`src/rtl/muldiv_pkg.sv`:
```
// ============================================================================
// Module   : muldiv_pkg
// Brief    : Shared op/state encodings and sizes for the iterative mul/div unit.
// Revision : 1.0 - initial release
// ============================================================================
`default_nettype none

package muldiv_pkg;

    localparam int WIDTH = 32;
    localparam int ITER  = 32;

    localparam logic [1:0] OP_MULTU = 2'b00;
    localparam logic [1:0] OP_DIVU  = 2'b01;
    localparam logic [1:0] OP_MULT  = 2'b10;
    localparam logic [1:0] OP_DIV   = 2'b11;

    typedef enum logic [1:0] {
        S_IDLE = 2'd0,
        S_CALC = 2'd1,
        S_DONE = 2'd2
    } state_t;

endpackage

`default_nettype wire

```
`src/rtl/muldiv_sign_fix.sv`:
```
// ============================================================================
// Module   : muldiv_sign_fix
// Brief    : Combinational magnitude extraction at issue and sign correction
//            of the unsigned core result at writeback (MULDIV_SIGNED_EN only).
// Revision : 1.0 - initial release
// ============================================================================
`default_nettype none

module muldiv_sign_fix #(
    parameter int WIDTH = 32
) (
    input  logic                 sgn,
    input  logic [WIDTH-1:0]     op1,
    input  logic [WIDTH-1:0]     op2,
    output logic [WIDTH-1:0]     mag1,
    output logic [WIDTH-1:0]     mag2,
    output logic                 neg1,
    output logic                 neg2,
    input  logic                 is_div,
    input  logic                 div_zero,
    input  logic                 res_neg1,
    input  logic                 res_neg2,
    input  logic [2*WIDTH-1:0]   raw,
    output logic [2*WIDTH-1:0]   fixed
);

    logic [WIDTH-1:0] w_quo;
    logic [WIDTH-1:0] w_rem;

    always_comb begin
        neg1 = sgn & op1[WIDTH-1];
        neg2 = sgn & op2[WIDTH-1];
        mag1 = neg1 ? -op1 : op1;
        mag2 = neg2 ? -op2 : op2;
    end

    // A zero divisor keeps the all-ones quotient; the remainder already
    // reproduces the signed dividend once its sign is restored.
    always_comb begin
        w_quo = raw[WIDTH-1:0];
        w_rem = raw[2*WIDTH-1:WIDTH];
        fixed = raw;
        if (is_div) begin
            if ((res_neg1 ^ res_neg2) && !div_zero) begin
                w_quo = -raw[WIDTH-1:0];
            end
            if (res_neg1) begin
                w_rem = -raw[2*WIDTH-1:WIDTH];
            end
            fixed = {w_rem, w_quo};
        end else if (res_neg1 ^ res_neg2) begin
            fixed = -raw;
        end
    end

endmodule

`default_nettype wire

```
`src/rtl/muldiv_unit.sv`:
```
// ============================================================================
// Module   : muldiv_unit
// Brief    : Iterative 32-cycle multiply/divide unit with HI/LO registers and
//            start/busy/done handshake. Signed ops enabled by MULDIV_SIGNED_EN.
// Revision : 1.0 - initial release
// ============================================================================
`default_nettype none

module muldiv_unit
    import muldiv_pkg::*;
#(
    parameter int WIDTH = muldiv_pkg::WIDTH,
    parameter int CNT_W = 5
) (
    input  logic             clk,
    input  logic             rst,
    input  logic             start,
    input  logic [1:0]       op,
    input  logic [WIDTH-1:0] Op1,
    input  logic [WIDTH-1:0] Op2,
    input  logic             hi_wr,
    input  logic             lo_wr,
    output logic             busy,
    output logic             done,
    output logic [WIDTH-1:0] hi,
    output logic [WIDTH-1:0] lo
);

    state_t             r_state;
    state_t             w_state_nxt;
    logic [CNT_W-1:0]   r_cnt;
    logic               r_is_div;
    logic [WIDTH-1:0]   r_a;
    logic [2*WIDTH-1:0] r_acc;
    logic [2*WIDTH-1:0] w_acc_nxt;
    logic [2*WIDTH-1:0] w_res;
    logic [WIDTH-1:0]   w_mag1;
    logic [WIDTH-1:0]   w_mag2;
    logic [WIDTH:0]     w_add;
    logic [WIDTH:0]     w_shl;
    logic [WIDTH-1:0]   w_sub;
    logic               w_ge;
    logic               w_last;

    assign w_last = (r_cnt == CNT_W'(WIDTH - 1));

`ifdef MULDIV_SIGNED_EN
    logic w_neg1;
    logic w_neg2;
    logic r_neg1;
    logic r_neg2;
    logic w_div_zero;

    assign w_div_zero = (r_a == '0);

    muldiv_sign_fix #(.WIDTH(WIDTH)) u_sign_fix (
        .sgn      (op[1]),
        .op1      (Op1),
        .op2      (Op2),
        .mag1     (w_mag1),
        .mag2     (w_mag2),
        .neg1     (w_neg1),
        .neg2     (w_neg2),
        .is_div   (r_is_div),
        .div_zero (w_div_zero),
        .res_neg1 (r_neg1),
        .res_neg2 (r_neg2),
        .raw      (w_acc_nxt),
        .fixed    (w_res)
    );

    always_ff @(posedge clk or posedge rst) begin
        if (rst) begin
            r_neg1 <= 1'b0;
            r_neg2 <= 1'b0;
        end else if (r_state == S_IDLE && start) begin
            r_neg1 <= w_neg1;
            r_neg2 <= w_neg2;
        end
    end
`else
    logic w_unused_op;

    assign w_unused_op = op[1];
    assign w_mag1      = Op1;
    assign w_mag2      = Op2;
    assign w_res       = w_acc_nxt;
`endif

    // r_acc holds {partial product, multiplier} or {remainder, dividend/quotient};
    // Op2 always sits in r_a, which works for both since the product commutes.
    always_comb begin
        w_add = {1'b0, r_acc[2*WIDTH-1:WIDTH]} + (r_acc[0] ? {1'b0, r_a} : '0);
        w_shl = {r_acc[2*WIDTH-1:WIDTH], r_acc[WIDTH-1]};
        w_ge  = (w_shl >= {1'b0, r_a});
        w_sub = w_shl[WIDTH-1:0] - r_a;
        if (r_is_div) begin
            w_acc_nxt = w_ge ? {w_sub, r_acc[WIDTH-2:0], 1'b1}
                             : {w_shl[WIDTH-1:0], r_acc[WIDTH-2:0], 1'b0};
        end else begin
            w_acc_nxt = {w_add, r_acc[WIDTH-1:1]};
        end
    end

    always_ff @(posedge clk or posedge rst) begin
        if (rst) begin
            r_state <= S_IDLE;
        end else begin
            r_state <= w_state_nxt;
        end
    end

    always_comb begin
        w_state_nxt = r_state;
        busy        = 1'b1;
        done        = 1'b0;
        case (r_state)
            S_IDLE: begin
                busy = 1'b0;
                if (start) begin
                    w_state_nxt = S_CALC;
                end
            end
            S_CALC: begin
                if (w_last) begin
                    w_state_nxt = S_DONE;
                end
            end
            S_DONE: begin
                done        = 1'b1;
                w_state_nxt = S_IDLE;
            end
            default: begin
                busy        = 1'b0;
                w_state_nxt = S_IDLE;
            end
        endcase
    end

    always_ff @(posedge clk or posedge rst) begin
        if (rst) begin
            r_cnt    <= '0;
            r_is_div <= 1'b0;
            r_a      <= '0;
            r_acc    <= '0;
            hi       <= '0;
            lo       <= '0;
        end else begin
            case (r_state)
                S_IDLE: begin
                    if (start) begin
                        r_cnt    <= '0;
                        r_is_div <= op[0];
                        r_a      <= w_mag2;
                        r_acc    <= {{WIDTH{1'b0}}, w_mag1};
                    end else begin
                        if (hi_wr) begin
                            hi <= Op1;
                        end
                        if (lo_wr) begin
                            lo <= Op1;
                        end
                    end
                end
                S_CALC: begin
                    r_acc <= w_acc_nxt;
                    r_cnt <= r_cnt + 1'b1;
                    if (w_last) begin
                        hi <= w_res[2*WIDTH-1:WIDTH];
                        lo <= w_res[WIDTH-1:0];
                    end
                end
                default: begin
                end
            endcase
        end
    end

endmodule

`default_nettype wire

```
`config.mk`:
```
export PLATFORM = asap7
export DESIGN_NAME = muldiv_unit
export DESIGN_NICKNAME = d
export VERILOG_FILES = /design/src/rtl/muldiv_pkg.sv /design/src/rtl/muldiv_sign_fix.sv /design/src/rtl/muldiv_unit.sv
export SDC_FILE = /design/constraint.sdc
export NUM_CORES = 1
export LEC_CHECK = 0
export ABC_AREA = 0
export BUFFER_PORTS_ARGS = -buffer_cell BUFx4_ASAP7_75t_R
export CAP_MARGIN = 10
export CELL_PAD_IN_SITES_DETAIL_PLACEMENT = 0
export CELL_PAD_IN_SITES_GLOBAL_PLACEMENT = 1
export CORE_MARGIN = 3
export CORE_UTILIZATION = 30
export CORNER = TC
export DETAILED_ROUTE_END_ITERATION = 12
export GPL_ROUTABILITY_DRIVEN = 0
export PLACE_DENSITY = 0.67
export SYNTH_ARGS = -nofsm -noshare
export SYNTH_HDL_FRONTEND = slang
export SYNTH_SLANG_ARGS = --single-unit
export TNS_END_PERCENT = 30
```
`constraint.sdc`:
```
# times in ps, capacitances in fF
create_clock -name clk -period 780 [get_ports clk]
set_clock_uncertainty 5 [all_clocks]
set_input_delay 0 -clock clk [delete_from_list [all_inputs] [get_ports clk]]
set_output_delay 0 -clock clk [all_outputs]
set_load 2 [all_outputs]
```
**Yosys cells after proc, flatten, opt, wreduce, memory -nomap -nowiden**

Index checks and enable logic that the tools add are counted.

- Add/subtract/negate cells: 3
- $lt $le $gt $ge: 1
- Equal/unequal tests: 8
- Multiplexer cells: 20
- Reduce and logical (&&, ||, !) cells: 8

Operators with widths:

| operator | count |
|---|---|
| 32-bit two-way mux | 7 |
| 64-bit two-way mux | 3 |
| 32-bit case mux with 2 select lines | 2 |
| 64-bit case mux with 2 select lines | 1 |
| 32-bit by 32-bit adder with 33-bit output | 1 |
| 33-bit by 32-bit >= comparator with 1-bit output | 1 |
| 32-bit subtractor | 1 |
| 2-bit inequality test (second input constant) | 5 |
| 5-bit case mux with 2 select lines | 1 |
| 4-bit AND reduction | 2 |
| 2-bit AND reduction | 3 |
| 5-bit by 1-bit adder with 5-bit output (second input constant) | 1 |
| 5-bit equality test (second input constant) | 1 |
| 5-bit two-way mux | 1 |
| 2-bit two-way mux | 2 |
| 2-bit case mux with 2 select lines | 1 |
| 2-bit by 1-bit equality test with 1-bit output (second input constant) | 1 |
| 2-bit equality test (second input constant) | 1 |
| 2-bit logical NOT | 1 |
| 1-bit two-way mux | 2 |
| 2-bit nonzero test | 1 |
| 2-bit OR reduction | 1 |

- Register bits: 168
- Bits of input ports: 71
- Word-level logic and storage cells: 47

**Depth between registers and ports, before layout**

Gate-level depths: netlist of run 1.

- Depth in word-level cells: 5
- Mapped depth: 17
- Depth with buffers taken out: 13

**Worst setup path after synthesis of run 1**

Ideal clock, no wire load.

- Kind: register to register
- From: reg r_acc[0]
- To: reg hi[23]
- Library setup time: 27.7 ps
- Data arrival time: 576.6 ps
- Required time: 747.3 ps
- Setup slack: 170.7 ps
- Cell stages (with the launch flop): 18
- Buffers on the path: 5
- Cells stage by stage: DFFASRHQNx1 -> BUFx4f -> BUFx2 -> BUFx2 -> BUFx3 -> BUFx2 -> OR3x1 -> FAx1 -> AO21x1 -> AO32x1 -> AO22x1 -> AO221x1 -> AO31x2 -> AO21x1 -> AO221x1 -> XOR2x2 -> AOI211x1 -> AOI22x1

- Cells in the longest elaborated chain, start to end: 5

Ends and longest elaborated chain:

| item | RTL line | RTL |
|---|---|---|
| start: declaration | muldiv_unit.sv:34 | `logic [2*WIDTH-1:0] r_acc;` |
| start signal: assignment | muldiv_unit.sv:155 | `r_acc <= {{WIDTH{1'b0}}, w_mag1};` |
| start signal: assignment | muldiv_unit.sv:166 | `r_acc <= w_acc_nxt;` |
| 32-bit two-way mux | muldiv_unit.sv:93 | `w_add = {1'b0, r_acc[2*WIDTH-1:WIDTH]} + (r_acc[0] ? {1'b0, r_a} : '0);` |
| 32-bit by 32-bit adder with 33-bit output | muldiv_unit.sv:93 |  |
| 64-bit two-way mux | muldiv_unit.sv:97 | `if (r_is_div) begin` |
| 32-bit two-way mux | muldiv_unit.sv:168 | `if (w_last) begin` |
| 32-bit case mux with 2 select lines | muldiv_unit.sv:149 | `case (r_state)` |
| end signal: assignment | muldiv_unit.sv:158 | `hi <= Op1;` |
| end signal: assignment | muldiv_unit.sv:169 | `hi <= w_res[2*WIDTH-1:WIDTH];` |
| end: declaration | muldiv_unit.sv:25 | `output logic [WIDTH-1:0] hi,` |

No other way between the ends. The select of a mux whose other input is x is not followed.
A chain may end at the register's enable or synchronous reset.

**Final worst setup path of run 1**

Same ends and word-level chain as after synthesis.

==> reports/results.txt, run 1 <==
DRC violations left: 0
IO Pins: 137
Status: completed
Critical Path Source Type: flop
Final setup violation count: 0
Die ar.: 0.00109 sq mm
First-pass GRT wire length: 8990 microns
Commonest non-fill, non-tap cell in the layout: BUFx2
Worst hold slack: 7.70 ps
RSZ-0062 raised after global routing: no
Hold Path Class: in -> reg
Clock sinks: 168
Most frequent cells in the layout: BUFx2 (279), NAND2x1 (183), DFFASRHQNx1 (168), TIEHIx1 (168), AO21x1 (161)
WS Path Type: reg -> reg
Post-synth ARST share: 100%
Worst-Margin Slew: 285 ps
Worst slack, placed: 195 ps
Worst setup EP type: flop
Share of layout cells above drive strength 1: 44.9%
Final period util: 78.7%
Grt ovf: 0
Rel. slew slack: 11.0%
H-tree depth: 4
CTS Buffer Depth: 2
Die width: 33.0 microns
Setup WS post-layout: 167 ps
Clock latency on the worst-skew pair: 85 ps
M2 wire length: 2420 microns
Prevailing post-synth register cell: DFFASRHQNx1
Routed WL: 6020 microns
M4 WL: 495 microns
Ant. Diodes: 0
Reg clk slew, reported paths: 14 ps
Tmin final: 613 ps
Clock Tree Root: BUFx8
TNS Setup: 0 ps
DR vias/cell: 7.26
Final hold violation count: 0
Util after Layout: 36.9%
Critical path peak fanout: 79
Post-synth top area share: 29.2%
Cell accounting for the most synthesized area: DFFASRHQNx1
M3 WL: 2930 microns
Maximum clock frequency: 1630 MHz
Area added between synthesis and finish: 21.6%
FF+latch count, synth: 168
Sequential cell area fraction in the yosys report: 29.2%
Syn. warnings: 1
Via count: 17800
CP required: 838 ps
Slew Viols, Final: 0
Total CTS buffers: 17
DR iter-0 viols: 373
Mapped Area: 218 sq um
Worst EP arrival: 671 ps
Port Buffers: 135
Syn Inst Count: 1710
Cells taking the most area after synthesis: DFFASRHQNx1 (29%), XNOR2x2 (8.7%), NAND2x1 (7.3%)
Post-DP HPWL: 4420 microns
Initial Utilization: 30.3%
GRT Resource Usage Total: 6.52%
Die height: 33.0 microns
Syn_area_per_cell: 0.128 sq um
Post-DRT Antenna Nets: 0
Number of global-route vias before repair: 15900
CTS tree: built
Core Area: 720 sq um
TritonRoute pass-1 iters: 4
Post-synth cell types: 46
Final nets: 2258
Drt wl/cell: 2.46 microns
Row Count: 99
Largest net degree at the start of global routing: 108
Maxcap violations: 0
## repair_timing
item,in CTS,in global routing
hold buffers,278,1
setup buffers,0,0
hold endpoints to repair,191,25
## metrics by stage
step	std cells	area (sq um)
finish	2446	266
global route	2446	266
CTS	2444	265
detailed placement	2134	237
global placement	2134	237
floorplan	1877	226
## final cells by class
type,count,area [sq um]
flip-flops and latches,168,63.7
inverters,160,7.07
tie cells,168,7.35
clock inverters,9,1.37
clock buffers,23,6.37
fillers,3552,455
well taps,248,7.23
multi-input cells,1245,137
repair buffers,425,35.9
## per-layer routing
metal / global-route usage (%) / share of wire (%)
M7: 0 / 0
M6: 0 / 0
M5: 1.49 / 2.8
M4: 2.00 / 8.2
M3: 13.1 / 49
M2: 15.1 / 40
## kinds of logic (layout without fill, tap and decap cells)
kind of cell / count (synthesis) / in the layout / synth area share, %
XOR/XNOR: 145 / 145 / 10.7
other: 1 / 168 / 0.0200
AO/OA/AOI/OAI: 575 / 575 / 29.6
AND/OR/NAND/NOR: 495 / 495 / 20.5
buffers and inverters: 296 / 617 / 8.24
flip-flops: 168 / 168 / 29.2
adder cells (fa/ha/maj): 30 / 30 / 1.87
## path summary, 6_finish.rpt
kind	start	to	slack, ps	cells past startpoint
min in group asynchronous	rst	r_acc[4]	12	7
min reg2reg	r_cnt[2]	r_cnt[2]	58	1
max	r_acc[0]	hi[23]	167	14
max reg2reg	r_acc[0]	hi[23]	167	14
max in group asynchronous	rst	r_acc[52]	637	8
min	Op1[1]	r_acc[1]	8	5
## cell usage after synthesis, drive strengths merged, types with 28 or more instances
library cell / count
OA21: 136
AOI21: 37
OAI21: 40
DFFASRHQN: 168
INV: 160
OR3: 38
OA211: 60
NAND2: 184
XNOR2: 120
AND2: 114
AO21: 164
NOR2: 59
AO32: 29
MAJ: 28
BUF: 136
AND3: 38
## worst max-delay path: stages (launching register included)
cell         delay, ps
DFFASRHQNx1         71
BUFx6f              42
OR3x1               60
FAx1                49
AO31x2              33
AO32x1              37
AO22x1              40
AO221x1             38
AO31x2              29
AO21x1              27
AO221x1             31
XOR2x2              25
AOI211x1            30
AOI22x1             23
BUFx2               26
## flip-flops by register name, summed over array words and instances (netlist names)
register and count:
r_cnt 5, r_acc 64, r_state 2, r_is_div 1, hi 32, lo 32
r_a 32
Power of run 1 is not shown: default switching activity piles up to over one toggle a cycle in this logic, so the estimate is an artifact.
==> inputs of run 2 (changes only) <==
- clock period: 780 -> 612 ps (I/O delays scaled with it)
==> reports/results.txt, run 2 (synthesis results as in run 1) <==
Top reg by flops: r_acc
Final setup violation count: 0 (unchanged)
Post-DRT Antenna Nets: 0 (unchanged)
Worst hold path cell count: 5 (unchanged)
Ant. Diodes: 0 (unchanged)
R2r setup slk: 50 ps (-117 ps)
Most frequent cells in the layout: BUFx2 (280), NAND2x1 (183), DFFASRHQNx1 (168), TIEHIx1 (168), AO21x1 (161)
Max reg flops: 64 (unchanged)
Die height: 33.0 microns (unchanged)
Cells on worst reg2reg path: 13 (-1)
Endpoint, Worst Hold: hi[7]
CTS Hold Bufs: 281 (+1.1%)
RSZ-0062 raised after global routing: no
CP required: 671 ps (-167 ps)
Number of global-route vias before repair: 16200 (+2.0%)
RR Endpoint: hi[23]
First-pass GRT wire length: 9190 microns (+2.2%)
DR iter-0 viols: 401 (+7.5%)
H-tree depth: 4 (unchanged)
Reg-to-reg startpoint: r_acc[0]
Clock Tree Root: BUFx8
Clock sinks: 168 (unchanged)
Via count: 17800 (+0.46%)
Maximum clock frequency: 1780 MHz (+9.1%)
CTS Buffer Depth: 2 (unchanged)
Initial Utilization: 30.3% (unchanged)
Tmin final: 562 ps (-51.3 ps)
Status: completed
Die width: 33.0 microns (unchanged)
FILL cells: 3646 (+2.6%)
Final hold violation count: 0 (unchanged)
Worst EP arrival: 621 ps (-50 ps)
TNS Setup: 0 ps (unchanged)
Critical path peak fanout: 9 (-89%)
Die ar.: 0.00109 sq mm (unchanged)
Post-DP HPWL: 4600 microns (+4.1%)
Worst-Margin Slew: 276 ps (-8.35 ps)
GRT Resource Usage Total: 6.71% (+0.19 points)
DRC violations left: 0 (unchanged)
Area added between synthesis and finish: 23.3%
Final period util: 91.9% (+13 points)
Core Area: 720 sq um (unchanged)
TritonRoute pass-1 iters: 4 (unchanged)
Total CTS buffers: 17 (unchanged)
Slew Viols, Final: 0 (unchanged)
Hold Path Class: in -> reg
WS Path Type: reg -> reg
Final nets: 2301 (+1.9%)
Port Buffers: 135 (unchanged)
Routed WL: 6160 microns (+2.3%)
Maxcap violations: 0 (unchanged)
Reg clk slew, reported paths: 15 ps (about the same)
Hold wc startpoint: Op1[7]
Drt wl/cell: 2.48 microns (+0.52%)
Rel. slew slack: 13.6% (+2.6 points)
Commonest non-fill, non-tap cell in the layout: BUFx2
Critical Path Source Type: flop
Row Count: 99 (unchanged)
CTS tree: built
Largest net degree at the start of global routing: 101 (-6.5%)
Grt ovf: 0 (unchanged)
Share of layout cells above drive strength 1: 46.0% (+1.1 points)
Post-CTS setup buffers: 0 (unchanged)
Clock latency on the worst-skew pair: 86 ps (about the same)
DR vias/cell: 7.17 (-1.3%)
Worst setup EP type: flop
IO Pins: 137 (unchanged)
[run 2: through the flow]
step / instances / setup slack, ps / hold WS, ps / instance area [sq um] / util, %
3_5_place_dp: 2176 / 78.0 / 30.0 / 241 / 33.5
6_report: 2489 / 49.8 / 6.91 / 269 / 37.4
5_1_grt: 2489 / 39.8 / 2.51 / 269 / 37.4
4_1_cts: 2489 / 59.0 / 0.0940 / 269 / 37.4
3_3_place_gp: 2176 / 77.6 / 29.9 / 241 / 33.5
2_1_floorplan: 1877 / 2.71 / 5.27 / 226 / -
[run 2: metal layers]
layer | track usage, % | wire (microns) | vias up
M5 | 1.67 | 184 | 4
M6 | 0 | 0 | 0
M3 | 13.4 | 2960 | 844
M1 | - | - | 6722
M7 | 0 | 0 | -
M2 | 15.6 | 2500 | 10100
M4 | 1.90 | 513 | 128
[run 2: area by class of cell]
cell class	count	area (sq um)	share of cell area, %
repair buffers	468	39.7	14.7
clock buffers	23	6.44	2.39
flip-flops and latches	168	63.7	23.6
inverters	160	7.07	2.63
clock inverters	9	1.14	0.422
multi-input cells	1245	137	50.8
well taps	248	7.23	2.68
tie cells	168	7.35	2.73
[run 2: worst max-delay path, cell delays in order, from the launching register on]
cell         delay (ps)
DFFASRHQNx1          94
OR3x1                52
FAx1                 49
AO31x2               33
AO32x1               35
AO22x1               38
AO221x1              40
AO31x2               31
AO21x1               28
AO221x1              31
XOR2x2               24
AOI211x1             33
AOI22x1              24
BUFx2                22
[run 2: how the worst max path moves through the flow]
| stage | cells past startpoint | slack (ps) | start | end |
|---|---|---|---|---|
| 6_report | 13 | 50 | r_acc[0] | hi[23] |
| 5_1_grt | 13 | 40 | r_acc[0] | hi[23] |
| 4_1_cts | 13 | 59 | r_acc[0] | hi[23] |
| 3_5_place_dp | 12 | 78 | r_acc[0] | hi[23] |
| 3_3_place_gp | 12 | 78 | r_acc[0] | hi[27] |
| 2_1_floorplan | 17 | 3 | r_acc[0] | hi[23] |
Power of run 2 is left out for the same reason.
